**config.mk**
```make
export PLATFORM = asap7
export DESIGN_NAME = uart_txrx_core
export DESIGN_NICKNAME = d
export VERILOG_FILES = /design/src/rtl/uart_txrx_pkg.sv /design/src/rtl/uart_rx_sampler.sv /design/src/rtl/uart_txrx_core.sv
export SDC_FILE = /design/constraint.sdc
export NUM_CORES = 1
export LEC_CHECK = 0
export BUFFER_PORTS_ARGS = -buffer_cell BUFx2_ASAP7_75t_R
export CAP_MARGIN = 20
export CORE_UTILIZATION = 35
export CORNER = TC
export DETAILED_ROUTE_END_ITERATION = 8
export HOLD_SLACK_MARGIN = 10.0
export PLACE_DENSITY = 0.61
export SKIP_CTS_REPAIR_TIMING = 1
export SLEW_MARGIN = 40
export SYNTH_ARGS = -nofsm -noshare
export SYNTH_HDL_FRONTEND = slang
export SYNTH_SLANG_ARGS = --single-unit
```
**constraint.sdc**
```tcl
# times in ps, capacitances in fF
create_clock -name clk -period 270 [get_ports clk]
set_input_delay 40.5 -clock clk [delete_from_list [all_inputs] [get_ports clk]]
set_output_delay 40.5 -clock clk [all_outputs]
set_load 1 [all_outputs]
```
**src/rtl/uart_txrx_pkg.sv**
```systemverilog
// Shared types and helpers for the UART bit engine.
// Defining UART_TXRX_PARITY_EN adds an even-parity bit to both directions.
package uart_txrx_pkg;
    localparam int DATA_BITS   = 8;
    localparam int DEF_MIN_DIV = 4;

    typedef enum logic [2:0] {
        TX_IDLE,
        TX_START,
        TX_DATA,
`ifdef UART_TXRX_PARITY_EN
        TX_PARITY,
`endif
        TX_STOP
    } tx_state_e;

    typedef enum logic [2:0] {
        RX_IDLE,
        RX_START,
        RX_DATA,
`ifdef UART_TXRX_PARITY_EN
        RX_PARITY,
`endif
        RX_STOP,
        RX_WAITHI
    } rx_state_e;

    function automatic logic [31:0] div_clamp(input logic [31:0] div, input logic [31:0] min_div);
        return (div < min_div) ? min_div : div;
    endfunction
endpackage

```
**src/rtl/uart_rx_sampler.sv**
```systemverilog
// Rx path: synchroniser, start detect, mid-bit sampling FSM and frame/parity error reporting.
// Parity checking is present only when UART_TXRX_PARITY_EN is defined.
module uart_rx_sampler
    import uart_txrx_pkg::*;
#(
    parameter int SYNC_STAGES = 2
) (
    input  logic        clk,
    input  logic        rst_n,
    input  logic [31:0] i_div_eff,
    input  logic        i_rx,
    output logic [7:0]  o_data,
    output logic        o_valid,
    output logic        o_frame_err
);
    rx_state_e              r_state, w_next;
    logic [SYNC_STAGES-1:0] r_sync;
    logic                   r_rx_d;
    logic [31:0]            r_cnt, r_div;
    logic [7:0]             r_shift;
    logic [2:0]             r_bit;
    logic                   w_rx, w_fall, w_tick, w_good, w_bad;
`ifdef UART_TXRX_PARITY_EN
    logic                   r_par_err;
`endif

    assign w_rx   = r_sync[SYNC_STAGES-1];
    assign w_fall = r_rx_d & ~w_rx;
    assign w_tick = (r_cnt == 32'd1);

    always_ff @(posedge clk or negedge rst_n) begin
        if (!rst_n) begin
            r_sync <= '1;
            r_rx_d <= 1'b1;
        end else begin
            r_sync <= {r_sync[SYNC_STAGES-2:0], i_rx};
            r_rx_d <= w_rx;
        end
    end

    always_ff @(posedge clk or negedge rst_n) begin
        if (!rst_n) r_state <= RX_IDLE;
        else        r_state <= w_next;
    end

    always_comb begin
        w_next = r_state;
        case (r_state)
            RX_IDLE:   if (w_fall) w_next = RX_START;
            RX_START:  if (w_tick) w_next = w_rx ? RX_IDLE : RX_DATA;
`ifdef UART_TXRX_PARITY_EN
            RX_DATA:   if (w_tick && r_bit == 3'(DATA_BITS-1)) w_next = RX_PARITY;
            RX_PARITY: if (w_tick) w_next = RX_STOP;
`else
            RX_DATA:   if (w_tick && r_bit == 3'(DATA_BITS-1)) w_next = RX_STOP;
`endif
            RX_STOP:   if (w_tick) w_next = w_rx ? RX_IDLE : RX_WAITHI;
            RX_WAITHI: if (w_rx) w_next = RX_IDLE;
            default:   w_next = RX_IDLE;
        endcase
    end

    always_comb begin
        w_good = 1'b0;
        w_bad  = 1'b0;
        if (r_state == RX_STOP && w_tick) begin
`ifdef UART_TXRX_PARITY_EN
            w_good = w_rx & ~r_par_err;
            w_bad  = ~w_rx | r_par_err;
`else
            w_good = w_rx;
            w_bad  = ~w_rx;
`endif
        end
    end

    always_ff @(posedge clk or negedge rst_n) begin
        if (!rst_n) begin
            r_cnt       <= '0;
            r_div       <= '0;
            r_shift     <= '0;
            r_bit       <= '0;
            o_data      <= '0;
            o_valid     <= 1'b0;
            o_frame_err <= 1'b0;
`ifdef UART_TXRX_PARITY_EN
            r_par_err   <= 1'b0;
`endif
        end else begin
            o_valid     <= w_good;
            o_frame_err <= w_bad;
            if (w_good) o_data <= r_shift;
            if (r_state == RX_IDLE) begin
                // First sample lands mid start bit; later ones a full bit apart.
                if (w_fall) begin
                    r_cnt <= i_div_eff >> 1;
                    r_div <= i_div_eff;
                    r_bit <= '0;
`ifdef UART_TXRX_PARITY_EN
                    r_par_err <= 1'b0;
`endif
                end
            end else if (w_tick) begin
                r_cnt <= r_div;
                if (r_state == RX_DATA) begin
                    r_shift <= {w_rx, r_shift[7:1]};
                    r_bit   <= r_bit + 3'd1;
                end
`ifdef UART_TXRX_PARITY_EN
                if (r_state == RX_PARITY) r_par_err <= (^r_shift) ^ w_rx;
`endif
            end else begin
                r_cnt <= r_cnt - 32'd1;
            end
        end
    end
endmodule

```
**src/rtl/uart_txrx_core.sv**
```systemverilog
// UART bit engine under the register block: Tx FSM here, Rx in uart_rx_sampler.
// Defining UART_TXRX_PARITY_EN switches framing from 8N1 to 8E1.
module uart_txrx_core
    import uart_txrx_pkg::*;
#(
    parameter int SYNC_STAGES = 2,
    parameter int MIN_DIV     = DEF_MIN_DIV
) (
    input  logic        clk,
    input  logic        rst_n,
    input  logic [31:0] baud_div,
    input  logic [7:0]  tx_data,
    input  logic        tx_start,
    output logic        tx_busy,
    output logic [7:0]  rx_data,
    output logic        rx_valid,
    output logic        rx_frame_err,
    output logic        tx,
    input  logic        rx
);
    tx_state_e   r_tx_state, w_tx_next;
    logic [31:0] r_tx_cnt, r_tx_div, w_div_eff;
    logic [7:0]  r_tx_shift;
    logic [2:0]  r_tx_bit;
    logic        r_tx_par;
    logic        w_tx_accept, w_tx_tick;

    assign w_div_eff   = div_clamp(baud_div, 32'(MIN_DIV));
    assign w_tx_accept = (r_tx_state == TX_IDLE) && tx_start;
    assign w_tx_tick   = (r_tx_cnt == 32'd1);

    always_ff @(posedge clk or negedge rst_n) begin
        if (!rst_n) r_tx_state <= TX_IDLE;
        else        r_tx_state <= w_tx_next;
    end

    always_comb begin
        w_tx_next = r_tx_state;
        case (r_tx_state)
            TX_IDLE:   if (tx_start) w_tx_next = TX_START;
            TX_START:  if (w_tx_tick) w_tx_next = TX_DATA;
`ifdef UART_TXRX_PARITY_EN
            TX_DATA:   if (w_tx_tick && r_tx_bit == 3'(DATA_BITS-1)) w_tx_next = TX_PARITY;
            TX_PARITY: if (w_tx_tick) w_tx_next = TX_STOP;
`else
            TX_DATA:   if (w_tx_tick && r_tx_bit == 3'(DATA_BITS-1)) w_tx_next = TX_STOP;
`endif
            TX_STOP:   if (w_tx_tick) w_tx_next = TX_IDLE;
            default:   w_tx_next = TX_IDLE;
        endcase
    end

    // Divider is frozen per frame so baud_div changes only affect the next one.
    always_ff @(posedge clk or negedge rst_n) begin
        if (!rst_n) begin
            r_tx_cnt   <= '0;
            r_tx_div   <= '0;
            r_tx_shift <= '0;
            r_tx_bit   <= '0;
            r_tx_par   <= 1'b0;
        end else if (w_tx_accept) begin
            r_tx_cnt   <= w_div_eff;
            r_tx_div   <= w_div_eff;
            r_tx_shift <= tx_data;
            r_tx_bit   <= '0;
            r_tx_par   <= ^tx_data;
        end else if (r_tx_state != TX_IDLE) begin
            if (w_tx_tick) begin
                r_tx_cnt <= r_tx_div;
                if (r_tx_state == TX_DATA) begin
                    r_tx_shift <= r_tx_shift >> 1;
                    r_tx_bit   <= r_tx_bit + 3'd1;
                end
            end else begin
                r_tx_cnt <= r_tx_cnt - 32'd1;
            end
        end
    end

    always_comb begin
        tx      = 1'b1;
        tx_busy = (r_tx_state != TX_IDLE);
        case (r_tx_state)
            TX_START:  tx = 1'b0;
            TX_DATA:   tx = r_tx_shift[0];
`ifdef UART_TXRX_PARITY_EN
            TX_PARITY: tx = r_tx_par;
`endif
            default:   tx = 1'b1;
        endcase
    end

    uart_rx_sampler #(.SYNC_STAGES(SYNC_STAGES)) u_rx (
        .clk         (clk),
        .rst_n       (rst_n),
        .i_div_eff   (w_div_eff),
        .i_rx        (rx),
        .o_data      (rx_data),
        .o_valid     (rx_valid),
        .o_frame_err (rx_frame_err)
    );
endmodule

```
== Yosys cells after proc, flatten, opt, wreduce, memory -nomap -nowiden ==
Index checks and enable logic that the tools add are counted.

* Add/subtract/negate cells: 4
* Muxes and demuxes: 35
* Bitwise logic cells: 3
* Reductions and logical operators: 18
* Equal/unequal tests: 20
* $lt $le $gt $ge: 1
* Multipliers: 0
* Shift operators: 0
* Divide/modulo/power cells: 0

{| class="wikitable"
|+ Operators with widths
! cell !! number
|-
| 32-bit two-way mux || 7
|-
| 32-bit by 1-bit equality test with 1-bit output, second input constant || 2
|-
| 32-bit by 1-bit subtractor with 32-bit output, second input constant || 2
|-
| 3-bit two-way mux || 18
|-
| 32-bit by 3-bit less-than comparator with 1-bit output, second input constant || 1
|-
| 8-bit two-way mux || 4
|-
| 3-bit one-hot mux with 5 select lines || 1
|-
| 3-bit by 2-bit equality test with 1-bit output, second input constant || 4
|-
| 3-bit one-hot mux with 4 select lines || 1
|-
| 2-bit by 1-bit != test with 1-bit output, second input constant || 5
|-
| 2-bit nonzero test || 5
|-
| 3-bit equality test, second input constant || 3
|-
| 3-bit AND reduction || 3
|-
| 2-bit != test, second input constant || 4
|-
| 3-bit by 1-bit adder with 3-bit output, second input constant || 2
|-
| 3-bit by 1-bit equality test with 1-bit output, second input constant || 2
|-
| 3-bit logical NOT || 2
|-
| 5-bit AND reduction || 1
|-
| 1-bit logical AND || 4
|-
| 4-bit AND reduction || 1
|-
| 3-bit nonzero test || 1
|-
| 1-bit two-way mux || 2
|-
| 2-bit two-way mux || 1
|-
| 1-bit inverter || 2
|-
| other kinds (3) || 3
|}

* Register bits: 169
* Bits in latches: 0
* Output and inout port bits: 12
* Memory bits (writable): 0
* Memories kept: 0
* Bits of input ports: 44
* Memory bits (read-only): 0
* Word-level logic and storage cells: 96

== Depth between registers and ports, before layout ==
Gate-level depths: netlist of run 1.

* Word-level depth: 5
* Depth in mapped cells: 8
* Gate-level depth less buffers: 6

== Modules after synthesis ==
From an unflattened synthesis of run 1, not the netlist that was laid out.

* Cells, all modules: 974
* Area, all modules: 144.590 µm²

{| class="wikitable"
|+ Modules (own cells, without submodules)
! module !! sequential area each (µm²) !! area an instance (µm²) !! cells an instance !! times used
|-
| uart_rx_sampler || 34.496 || 76.530 || 519 || 1
|-
| uart_txrx_core || 29.189 || 68.059 || 455 || 1
|}

== Worst setup path after synthesis of run 1 ==
Ideal clock, no wire load.

* Kind: register to register
* Start: reg r_tx_cnt[8]
* End: reg r_tx_cnt[9]
* Slack: -30.0 ps
* Data arrival time: 271.6 ps
* Period minus slack after synthesis: 300.0 ps
* Required time: 241.6 ps
* Cell stages (with the launch flop): 8
* Library setup time: 28.4 ps
* Buffers on the path: 2
* Cell sequence: DFFASRHQNx1 AND4x1 BUFx6f AND4x2 NAND3x2 BUFx6f OA211x2 AOI211x1

* Word-level cells in the longest chain between the ends: 4
* Elaborated cells on any way between the ends: 5
* Those cells by class: add/sub: 1; eq/ne: 1; mux: 3

{| class="wikitable"
|+ RTL lines
! what !! RTL line !! text
|-
| start: declaration || uart_txrx_core.sv:22 || <nowiki>logic [31:0] r_tx_cnt, r_tx_div, w_div_eff;</nowiki>
|-
| start signal: assignment || uart_txrx_core.sv:62 || <nowiki>r_tx_cnt <= w_div_eff;</nowiki>
|-
| start signal: assignment || uart_txrx_core.sv:69 || <nowiki>r_tx_cnt <= r_tx_div;</nowiki>
|-
| start signal: assignment || uart_txrx_core.sv:75 || <nowiki>r_tx_cnt <= r_tx_cnt - 32'd1;</nowiki>
|-
| 32-bit by 1-bit subtractor with 32-bit output / 32-bit by 1-bit equality test with 1-bit output (equally long branches) || uart_txrx_core.sv:75, uart_txrx_core.sv:30 ||
|-
| 32-bit two-way mux (*) || uart_txrx_core.sv:68 || <nowiki>if (w_tx_tick) begin</nowiki>
|-
| 32-bit two-way mux (*) || uart_txrx_core.sv:67 || <nowiki>end else if (r_tx_state != TX_IDLE) begin</nowiki>
|-
| 32-bit two-way mux (*) || uart_txrx_core.sv:61 || <nowiki>end else if (w_tx_accept) begin</nowiki>
|}

Every way passes the cells marked *; elsewhere a longest branch is shown, timed or not. The select of a mux whose other input is x is not followed.
A chain may end at the register's enable or synchronous reset.

== Worst setup path after layout of run 1 ==
* Start: reg r_tx_state[1]
* End: out tx

* Word-level cells in the longest chain between the ends: 2
* Elaborated cells on any way between the ends: 3
* Those cells by class: eq/ne: 2; mux: 1

{| class="wikitable"
|+ RTL lines
! what !! RTL line !! text
|-
| start: declaration || uart_txrx_core.sv:21 || <nowiki>tx_state_e r_tx_state, w_tx_next;</nowiki>
|-
| start signal: assignment || uart_txrx_core.sv:34 || <nowiki>else r_tx_state <= w_tx_next;</nowiki>
|-
| 3-bit by 2-bit equality test with 1-bit output / 3-bit by 1-bit equality test with 1-bit output (equally long branches) || uart_txrx_core.sv:83 || <nowiki>case (r_tx_state)</nowiki>
|-
| 1-bit one-hot mux with 2 select lines (*) || uart_txrx_core.sv:83 ||
|-
| end: declaration || uart_txrx_core.sv:18 || <nowiki>output logic tx,</nowiki>
|}

Every way passes the cells marked *; elsewhere a longest branch is shown, timed or not.

==> results of run 1 <==
[cell type report]
class                      instances  area, sq um  share of cell area (%)
tie                              168         7.35                    3.75
multi-input combinational        690         79.2                    40.4
inverter                          73         3.24                    1.65
sequential                       168         63.7                    32.5
clock buffer                      22         4.26                    2.17
timing repair buffer             362         32.9                    16.8
clock inverter                    10         1.20                   0.609
tap                              150         4.37                    2.23
[cell families after synthesis]
| logic type | after synthesis |
|---|---|
| simple gates | 361 |
| other cells | 1 |
| buf+inv | 134 |
| xor+xnor | 52 |
| compound gates | 276 |
| flops | 168 |
[flip-flops by register name, indices dropped and copies added, names as in the netlist]
register	cells
r_tx_cnt	32
u_rx.r_bit	3
u_rx.o_valid	1
r_tx_div	32
r_tx_bit	3
r_tx_shift	8
u_rx.r_state	3
u_rx.r_div	32
u_rx.r_cnt	32
u_rx.o_frame_err	1
u_rx.r_shift	8
u_rx.o_data	8
u_rx.r_rx_d	1
r_tx_state	2
u_rx.r_sync	2
[Yosys cell counts, types with 2 or more instances]
cell type | n | area (sq um)
BUFx3 | 14 | 1.22
AND4x1 | 47 | 4.80
NAND2x2 | 2 | 0.292
NAND3x1 | 6 | 0.962
XOR2x2 | 22 | 3.53
AND3x1 | 55 | 4.81
AO31x2 | 2 | 0.467
OAI22x1 | 7 | 1.02
AND2x2 | 46 | 4.02
AO32x1 | 4 | 0.467
NOR2x1 | 81 | 7.09
OA31x2 | 2 | 0.437
INVx1 | 73 | 3.19
AO221x1 | 8 | 1.17
NAND2x1 | 52 | 4.55
AO21x1 | 92 | 8.05
OR4x1 | 11 | 1.12
BUFx2 | 35 | 2.55
OA211x2 | 37 | 4.32
BUFx4f | 2 | 0.233
OAI21x1 | 11 | 1.28
XNOR2x2 | 30 | 4.81
OR3x1 | 12 | 1.05
AO22x1 | 7 | 0.919
DFFASRHQNx1 | 168 | 63.7
AOI211x1 | 9 | 1.57
AOI221x1 | 3 | 0.612
BUFx6f | 10 | 1.46
OA21x2 | 31 | 3.16
AO222x2 | 18 | 3.15
AND2x4 | 3 | 0.437
AOI21x1 | 42 | 4.90
OR2x2 | 6 | 0.525
OR5x1 | 5 | 0.583
AND5x1 | 22 | 2.57
AND4x2 | 10 | 1.17
[cell usage in the layout (no fill, tap or decap), types with 31 or more instances in the layout]
cell	count
INVx1	71
TIEHIx1	168
DFFASRHQNx1	168
BUFx2	133
BUFx3	181
AND4x1	34
OA211x2	37
AND2x2	34
OA21x2	31
NAND2x1	49
NOR2x1	80
BUFx6f	44
AND3x1	47
AO21x1	92
AOI21x1	42
[worst max-delay path: stages, from the launching register on]
cell	delay [ps]
DFFASRHQNx1	71
BUFx3	29
INVx3	9
BUFx6f	17
AND2x4	20
NAND2x1	10
OA21x2	24
BUFx3	17
[power by group through the flow]
stage | Sequential, mW | Combinational (mW) | Clock [mW]
after floorplan | 0.922 | 0.491 | 0
after global placement | 0.898 | 0.754 | 0
after detailed placement | 0.897 | 0.759 | 0
after CTS | 0.883 | 0.762 | 0.658
after global routing | 0.890 | 0.857 | 0.683
final | 0.881 | 0.821 | 0.654
[routing by layer]
metal | GRT usage (%) | up-vias
M6 | 0 | 0
M1 | - | 4381
M5 | 1.57 | 0
M2 | 20.7 | 6787
M4 | 1.95 | 61
M7 | 0 | -
M3 | 18.7 | 634
[metrics by stage]
step           std cells  util (%)
4_1_cts             1528      44.1
6_report            1643      47.3
3_5_place_dp        1496      42.7
5_1_grt             1643      47.3
3_3_place_gp        1496      42.7
2_1_floorplan       1159         -
[how the worst min path moves through the flow]
stage,end,slack [ps],depth (start not counted)
finish,r_tx_div[16]$_DFFE_PN0P_,15,4
global route,r_tx_div[16]$_DFFE_PN0P_,10,4
CTS,u_rx.r_sync[0]$_DFF_PN1_,-51,1
detailed placement,u_rx.r_sync[0]$_DFF_PN1_,46,1
global placement,u_rx.r_sync[0]$_DFF_PN1_,46,1
floorplan,u_rx.r_rx_d$_DFF_PN1_,14,0
==> qor.csv, run 1 <==
stage,metric,value,unit
outcome,status,"finished, violations left",
outcome,violations,negative setup slack,
final_layout,final_cell_area,196,sq um
final_layout,nets,1524,
timing,fin_crit_sh,121,%
cts,cts_tree,done,
cts,clk_pin_slew,19,ps
logic_synthesis,async_flop_share,100,%
routing,wl_m4,309,microns
worst_setup_path,cp_max_fo,3,
timing,timing_hold_violations_final,0,
cts,insertion_delay,89,ps
pwr,max-vdd-ir-drop,4600,uV
final_layout,n_antenna_cell,0,
routing,wl_m2,1.44,mm
cts,htree_num_levels,4,
logic_synthesis,synth_cells,992,
placement,dpl_cell_area,177,sq um
cts,clock-root-buffer,BUFx4,
timing,finalHoldWorstSlack,15.3,ps
routing,wirelength,3.85,mm
placement,post-place-ws,-35.4,ps
pwr,p_total,2.36,mW
pwr,p_leak,183,nW
floorplan,start_util,35.5,%
routing,viasPerCell,7.22,
final_layout,areaGrowthSynthToFinish,33.2,%
flow_run,maxCapViolCount,0,
routing,drtAntennaViolNets,0,
logic_synthesis,synth_fa_ha_area_share,0,%
pwr,p_switching,0.768,mW
logic_synthesis,ys_ff_latch,168,
grt,overflow,0,
logic_synthesis,synth_comb_area_leader,simple AND/OR/NAND/NOR gates,
worst_setup_path,r2r-start,u_rx.r_cnt[2]$_DFFE_PN0P_,
pwr,swShare,32.6,%
min_path,hold_path_class,in2reg,
floorplan,die_y,22.5,microns
logic_synthesis,synth-xor-area-share,5.66,%
min_path,hp-start,baud_div[16],
worst_setup_path,critPathRequiredTime,230,ps
placement,io_buffers,55,
routing,drt-initial-drc-count,270,
grt,first_global_vias,10283,
timing,relSlewSlack,46.3,%
grt,track_usage,8.84,%
floorplan,rows,75,
routing,vias,11863,
cts,cts_sinks,168,
worst_setup_path,worstPathArrival,287,ps
logic_synthesis,yosysWarningCount,1,
placement,gp_congestion,0.566,
timing,timing.fmax,3.05,GHz
routing,first_pass_iters,4,
pwr,powerDensity,12000,mW/mm^2
timing,max_slew.worst_pin.slew,172,ps
pwr,intPower,1.59,mW
worst_setup_path,cp-end-kind,output port,
routing,wl_m3,2.04,mm
logic_synthesis,synth_top_flop_cell,DFFASRHQNx1,
worst_setup_path,r2r_slack,-29,ps
placement,dp_hpwl,2.77,mm
timing,finalWorstSetupSlack,-57.5,ps
cts,numCtsBuffers,17,
timing,clock_skew,6.59,ps
timing,tns,-1520,ps
final_layout,drive_gt1_share,43.5,%
worst_setup_path,start_kind,flip-flop,
routing,detail_route.wl_per_cell,2.35,microns
timing,drv_slew,0,
worst_setup_path,r2r-end,u_rx.r_cnt[18]$_DFFE_PN0P_,
logic_synthesis,netlist_area,147,sq um
worst_setup_path,cp-startpoint,r_tx_state[1]$_DFFE_PN0P_,
worst_setup_path,crit_type,reg2out,
routing,maxUsedRoutingLayer,M5,
logic_synthesis,synth-seq-area-share,43.2,%
logic_synthesis,avgSynthCellArea,0.148,sq um
grt,grt_max_degree,59,
floorplan,fp.coreArea,414,sq um
pwr,pwr-share-clk,27.7,%
worst_setup_path,rr_worst_depth,6,
logic_synthesis,synth-compound-area-share,21.7,%
timing,setup_viol,113,
routing,drc,0,
timing,rsz0062_at_grt,yes,
floorplan,die_area,507,sq um
worst_setup_path,setup.worst_path.end,tx,
grt,grt_pass1_wl,5.65,mm
pwr,combinationalPowerShare,34.9,%
logic_synthesis,yosys.area_share.simple,23.5,%
floorplan,ios,56,
pwr,p_seq_share,37.4,%
logic_synthesis,ys_types,43,
cts,clk_path_buf_depth,2,
timing,layout_min_cycle_time,327,ps
floorplan,die_x,22.5,microns
final_layout,fillers,2111,
No activity file was read; power rests on OpenSTA's default activity.
==> run 2: changes to the inputs <==
--- a/config.mk
+++ b/config.mk
@@ -11,7 +11,8 @@
 export CORNER = TC
 export DETAILED_ROUTE_END_ITERATION = 8
 export HOLD_SLACK_MARGIN = 10.0
-export PLACE_DENSITY = 0.61
+export PLACE_DENSITY = 0.6
+export RECOVER_POWER = 25
 export SKIP_CTS_REPAIR_TIMING = 1
 export SLEW_MARGIN = 40
 export SYNTH_ARGS = -nofsm -noshare
==> constraint.sdc (replaced) <==
# times in ps, capacitances in fF
create_clock -name clk -period 420 [get_ports clk]
set_input_delay 63 -clock clk [delete_from_list [all_inputs] [get_ports clk]]
set_output_delay 63 -clock clk [all_outputs]
set_load 1 [all_outputs]
==> qor.csv, run 2 (synthesis gave the netlist of run 1 again) <==
stage,metric,value,unit
worst_setup_path,slowest_stage,DFFASRHQNx1,
pwr,powerDensity,8120,mW/mm^2
timing,drv_slew,0,
placement,post-place-ws,69.2,ps
floorplan,die_y,22.5,microns
worst_setup_path,worstPathArrival,447,ps
cts,numCtsBuffers,17,
pwr,p_switching,0.454,mW
routing,drc,0,
routing,wirelength,3.49,mm
timing,rsz0062_at_grt,no,
worst_setup_path,cp_max_fo,71,
timing,max_slew.worst_pin.slew,221,ps
timing,timing_hold_violations_final,0,
routing,vias,10874,
floorplan,rows,75,
routing,drt-initial-drc-count,314,
grt,grt.m2_usage,19.5,%
worst_setup_path,rr_worst_depth,5,
timing,relSlewSlack,30.9,%
cts,htree_num_levels,4,
cts,cts_sinks,168,
grt,overflow,0,
outcome,status,"complete, no violations",
timing,finalHoldWorstSlack,19.0,ps
final_layout,drive_gt1_share,29.3,%
final_layout,fillers,2006,
routing,detail_route.wl_per_cell,2.49,microns
min_path,worst_hold_path.endpoint,r_tx_div[22]$_DFFE_PN0P_,
pwr,p_leak,132,nW
routing,drtAntennaViolNets,0,
timing,tns,0,ps
grt,grt_pass1_wl,5.26,mm
final_layout,finalNonFillerCells,1401,
floorplan,start_util,35.5,%
timing,timing.fmax,2.65,GHz
placement,io_buffers,55,
min_path,hold_path_class,in2reg,
min_path,holdPathStages,3,
floorplan,die_x,22.5,microns
final_layout,n_antenna_cell,0,
timing,clock_skew,5.83,ps
placement,gp_congestion,0.563,
pwr,p_total,1.37,mW
placement,dp_hpwl,2.47,mm
cts,clk_path_buf_depth,2,
final_layout,layout_common_cells,"DFFASRHQNx1, TIEHIx1, BUFx2",
grt,grt_util_m3,16.6,%
timing,layout_min_cycle_time,377,ps
worst_setup_path,crit_path_frequent_cell,AND3x1,
floorplan,die_area,507,sq um
worst_setup_path,crit_path_max_incr_delay,90,ps
pwr,combinationalPowerShare,26.1,%
pwr,max-vdd-ir-drop,2730,uV
cts,insertion_delay,89,ps
routing,first_pass_iters,4,
worst_setup_path,r2r_slack,43,ps
flow_run,maxCapViolCount,0,
final_layout,areaGrowthSynthToFinish,14.4,%
worst_setup_path,cp-end-kind,flip-flop,
final_layout,multi_input_area,74.9,sq um
worst_setup_path,start_kind,flip-flop,
cts,clk_pin_slew,18,ps
placement,dpl_cell_area,160,sq um
min_path,hp-start,baud_div[22],
worst_setup_path,critPathRequiredTime,489,ps
grt,grt_max_degree,78,
worst_setup_path,critical_path.cell_chain,"AND3x1, AND3x1, BUFx6f, AO222x2, AO21x1",
cts,cts_tree,done,
floorplan,fp.coreArea,414,sq um
pwr,intPower,0.915,mW
grt,grt_busiest_layer,M2,
timing,setup_viol,0,
worst_setup_path,crit_type,reg2reg,
pwr,pwr-share-clk,29.7,%
timing,finalWorstSetupSlack,42.8,ps
floorplan,ios,56,
worst_setup_path,r2r-start,u_rx.r_state[1]$_DFFE_PN0P_,
routing,viasPerCell,7.76,
placement,dp_cells,1325,
grt,grt_use_m4,2.14,%
grt,first_global_vias,9369,
pwr,swShare,33.1,%
final_layout,fin_util,40.7,%
pwr,p_seq_share,44.2,%
grt,track_usage,8.28,%
timing,fin_crit_sh,89.8,%
worst_setup_path,r2r-end,u_rx.r_cnt[24]$_DFFE_PN0P_,
final_layout,nets,1283,
cts,clock-root-buffer,BUFx4,
final_layout,seqCellArea,63.7,sq um
final_layout,final_cell_area,169,sq um
## run 2: cell count changes in the layout (fill, tap and decap cells not counted), moves of 13 or more
cell    before  now
AND5x1       9   22
AND4x2      23   10
BUFx3      181   16
AND4x1      34   47
BUFx2      133  103
AND5x2      13    0
BUFx6f      44    4
## run 2: how the worst max path moves through the flow
stage | to | slack (ps) | startpoint
after global routing | tx_busy | 41 | r_tx_state[1]$_DFFE_PN0P_
after detailed placement | r_tx_cnt[29]$_DFFE_PN0P_ | 69 | r_tx_cnt[4]$_DFFE_PN0P_
after floorplan | r_tx_cnt[9]$_DFFE_PN0P_ | 120 | r_tx_cnt[8]$_DFFE_PN0P_
after global placement | u_rx.r_cnt[19]$_DFFE_PN0P_ | 72 | u_rx.r_cnt[0]$_DFFE_PN0P_
after CTS | tx_busy | 52 | r_tx_state[1]$_DFFE_PN0P_
final | u_rx.r_cnt[24]$_DFFE_PN0P_ | 43 | u_rx.r_state[1]$_DFFE_PN0P_
## run 2: metal layers
metal / wire length, microns / vias to the layer above
M5: 76 / 0
M4: 293 / 74
M6: 0 / 0
M1: - / 3897
M7: 0 / -
M3: 1780 / 602
M2: 1340 / 6301
## run 2: worst max-delay path: cells and delay by family (launching register included)
kind            cells  cell delay [ps]
buf+inv             1               37
compound gates      2               72
flops               1               90
simple gates        2              113
## run 2: layout make-up
type | count | area share (%)
clock buffer | 23 | 2.55
tie | 168 | 4.36
inverter | 73 | 1.89
tap | 150 | 2.60
sequential | 168 | 37.8
multi-input combinational | 689 | 44.5
clock inverter | 8 | 0.554
timing repair buffer | 122 | 5.81
## run 2: power groups by stage
stage	Sequential, mW	Combinational (mW)	Clock [mW]
after CTS	0.605	0.348	0.410
after floorplan	0.592	0.310	0
final	0.605	0.357	0.407
after global routing	0.611	0.374	0.426
after detailed placement	0.613	0.347	0
after global placement	0.613	0.344	0
==> run 3: changes to the inputs <==
--- a/config.mk
+++ b/config.mk
@@ -7,11 +7,11 @@
 export LEC_CHECK = 0
 export BUFFER_PORTS_ARGS = -buffer_cell BUFx2_ASAP7_75t_R
 export CAP_MARGIN = 20
-export CORE_UTILIZATION = 35
+export CORE_UTILIZATION = 58
 export CORNER = TC
 export DETAILED_ROUTE_END_ITERATION = 8
 export HOLD_SLACK_MARGIN = 10.0
-export PLACE_DENSITY = 0.6
+export PLACE_DENSITY = 0.85
 export RECOVER_POWER = 25
 export SKIP_CTS_REPAIR_TIMING = 1
 export SLEW_MARGIN = 40
==> qor.csv, run 3 (synthesis gave the netlist of run 1 again) <==
stage,metric,value,unit
timing,timing_hold_violations_final,0,
outcome,status,"complete, no violations",
worst_setup_path,critPathRequiredTime,357,ps
routing,first_pass_iters,4,
placement,io_buffers,55,
final_layout,fillers,1227,
cts,clk_pin_slew,20,ps
timing,fin_crit_sh,94.7,%
grt,grt_pass1_wl,5.03,mm
floorplan,ios,56,
pwr,max-vdd-ir-drop,3620,uV
floorplan,die_y,17.9,microns
cts,numCtsBuffers,17,
worst_setup_path,critical_path.cell_chain,"AND2x4, INVx1, BUFx3, BUFx2",
timing,layout_min_cycle_time,398,ps
worst_setup_path,rr_worst_depth,5,
floorplan,die_area,322,sq um
worst_setup_path,slowest_stage,DFFASRHQNx1,
timing,clock_skew,6.93,ps
floorplan,rows,58,
cts,insertion_delay,88,ps
final_layout,final_cell_area,167,sq um
grt,overflow,0,
final_layout,nets,1274,
pwr,powerDensity,8270,mW/mm^2
routing,viasPerCell,8.18,
routing,drc,0,
timing,timing.fmax,2.51,GHz
pwr,p_leak,130,nW
timing,setup_viol,0,
final_layout,layout_common_cells,"DFFASRHQNx1, TIEHIx1, BUFx2",
routing,detail_route.wl_per_cell,2.39,microns
cts,clock-root-buffer,BUFx4,
timing,tns,0,ps
worst_setup_path,start_kind,flip-flop,
worst_setup_path,cp_max_fo,25,
placement,dp_hpwl,2.30,mm
cts,clk_path_buf_depth,2,
placement,gp_congestion,0.605,
final_layout,n_antenna_cell,0,
floorplan,fp.coreArea,249,sq um
min_path,hp-start,tx_data[3],
worst_setup_path,crit_type,reg2out,
worst_setup_path,crit_path_max_incr_delay,93,ps
final_layout,drive_gt1_share,28.9,%
grt,first_global_vias,9402,
routing,vias,11111,
routing,drtAntennaViolNets,0,
min_path,worst_hold_path.endpoint,r_tx_shift[3]$_DFFE_PN0P_,
grt,grt_max_degree,72,
worst_setup_path,r2r-end,u_rx.r_cnt[18]$_DFFE_PN0P_,
timing,drv_slew,0,
cts,cts_tree,done,
worst_setup_path,cp-end-kind,output port,
timing,rsz0062_at_grt,no,
floorplan,start_util,59.2,%
cts,htree_num_levels,4,
routing,drt-initial-drc-count,352,
min_path,holdPathStages,3,
worst_setup_path,r2r-start,u_rx.r_cnt[17]$_DFFE_PN0P_,
timing,max_slew.worst_pin.slew,270,ps
worst_setup_path,worstPathArrival,335,ps
grt,track_usage,12.2,%
floorplan,die_x,17.9,microns
timing,relSlewSlack,15.7,%
placement,dpl_cell_area,158,sq um
min_path,hold_path_class,in2reg,
routing,wirelength,3.25,mm
flow_run,maxCapViolCount,0,
worst_setup_path,r2r_slack,64,ps
cts,cts_sinks,168,
final_layout,areaGrowthSynthToFinish,13.2,%
-- run 3: metrics by stage --
stage | setup WS (ps) | instances | util (%) | hold slack (ps) | total power [mW]
after floorplan | 120 | 1159 | - | 36.3 | 0.902
after global placement | 76.1 | 1288 | 63.7 | 47.1 | 0.954
after detailed placement | 71.8 | 1288 | 63.7 | 47.8 | 0.960
after CTS | 26.4 | 1320 | 66.0 | -24.8 | 1.37
after global routing | 12.7 | 1359 | 67.1 | 10.6 | 1.41
final | 22.2 | 1359 | 67.1 | 13.7 | 1.38
-- run 3: worst max-delay path, delay by kind of cell (launching register included) --
kind                   cells  cell delay, ps
flip-flops                 1              93
AND/OR/NAND/NOR            1              53
buffers and inverters      3              89
-- run 3: layer usage --
layer / global-route usage (%) / wire length [microns] / up-vias
M1: - / - / 3880
M2: 31.3 / 1060 / 6081
M3: 23.6 / 1600 / 1082
M4: 3.08 / 540 / 68
M5: 2.19 / 56 / 0
M6: 0 / 0 / 0
M7: 0 / 0 / -
-- run 3: cell type report --
| cell class | count | area (sq um) | area share [%] |
|---|---|---|---|
| multi-input combinational | 689 | 74.9 | 44.9 |
| sequential | 168 | 63.7 | 38.2 |
| timing repair buffer | 113 | 8.63 | 5.18 |
| tie | 168 | 7.35 | 4.41 |
| clock buffer | 19 | 3.78 | 2.27 |
| tap | 116 | 3.38 | 2.03 |
| inverter | 73 | 3.19 | 1.92 |
| clock inverter | 13 | 1.78 | 1.07 |
-- run 3: power by group --
group	switching [mW]	total [mW]	internal, mW	leakage, nW
Clock	0.206	0.412	0.206	7.34
Combinational	0.168	0.357	0.189	92.6
Sequential	0.103	0.610	0.506	29.7
-- run 3: worst max path at each step --
stage                               start                    endpoint  slack, ps  cells past startpoint
3_5_place_dp      r_tx_cnt[4]$_DFFE_PN0P_    r_tx_cnt[29]$_DFFE_PN0P_         72                      5
4_1_cts         r_tx_state[1]$_DFFE_PN0P_                     tx_busy         26                      4
6_report        r_tx_state[1]$_DFFE_PN0P_                     tx_busy         22                      4
3_3_place_gp   u_rx.r_cnt[13]$_DFFE_PN0P_  u_rx.r_cnt[18]$_DFFE_PN0P_         76                      5
2_1_floorplan     r_tx_cnt[8]$_DFFE_PN0P_     r_tx_cnt[9]$_DFFE_PN0P_        120                      7
5_1_grt         r_tx_state[1]$_DFFE_PN0P_                     tx_busy         13                      4
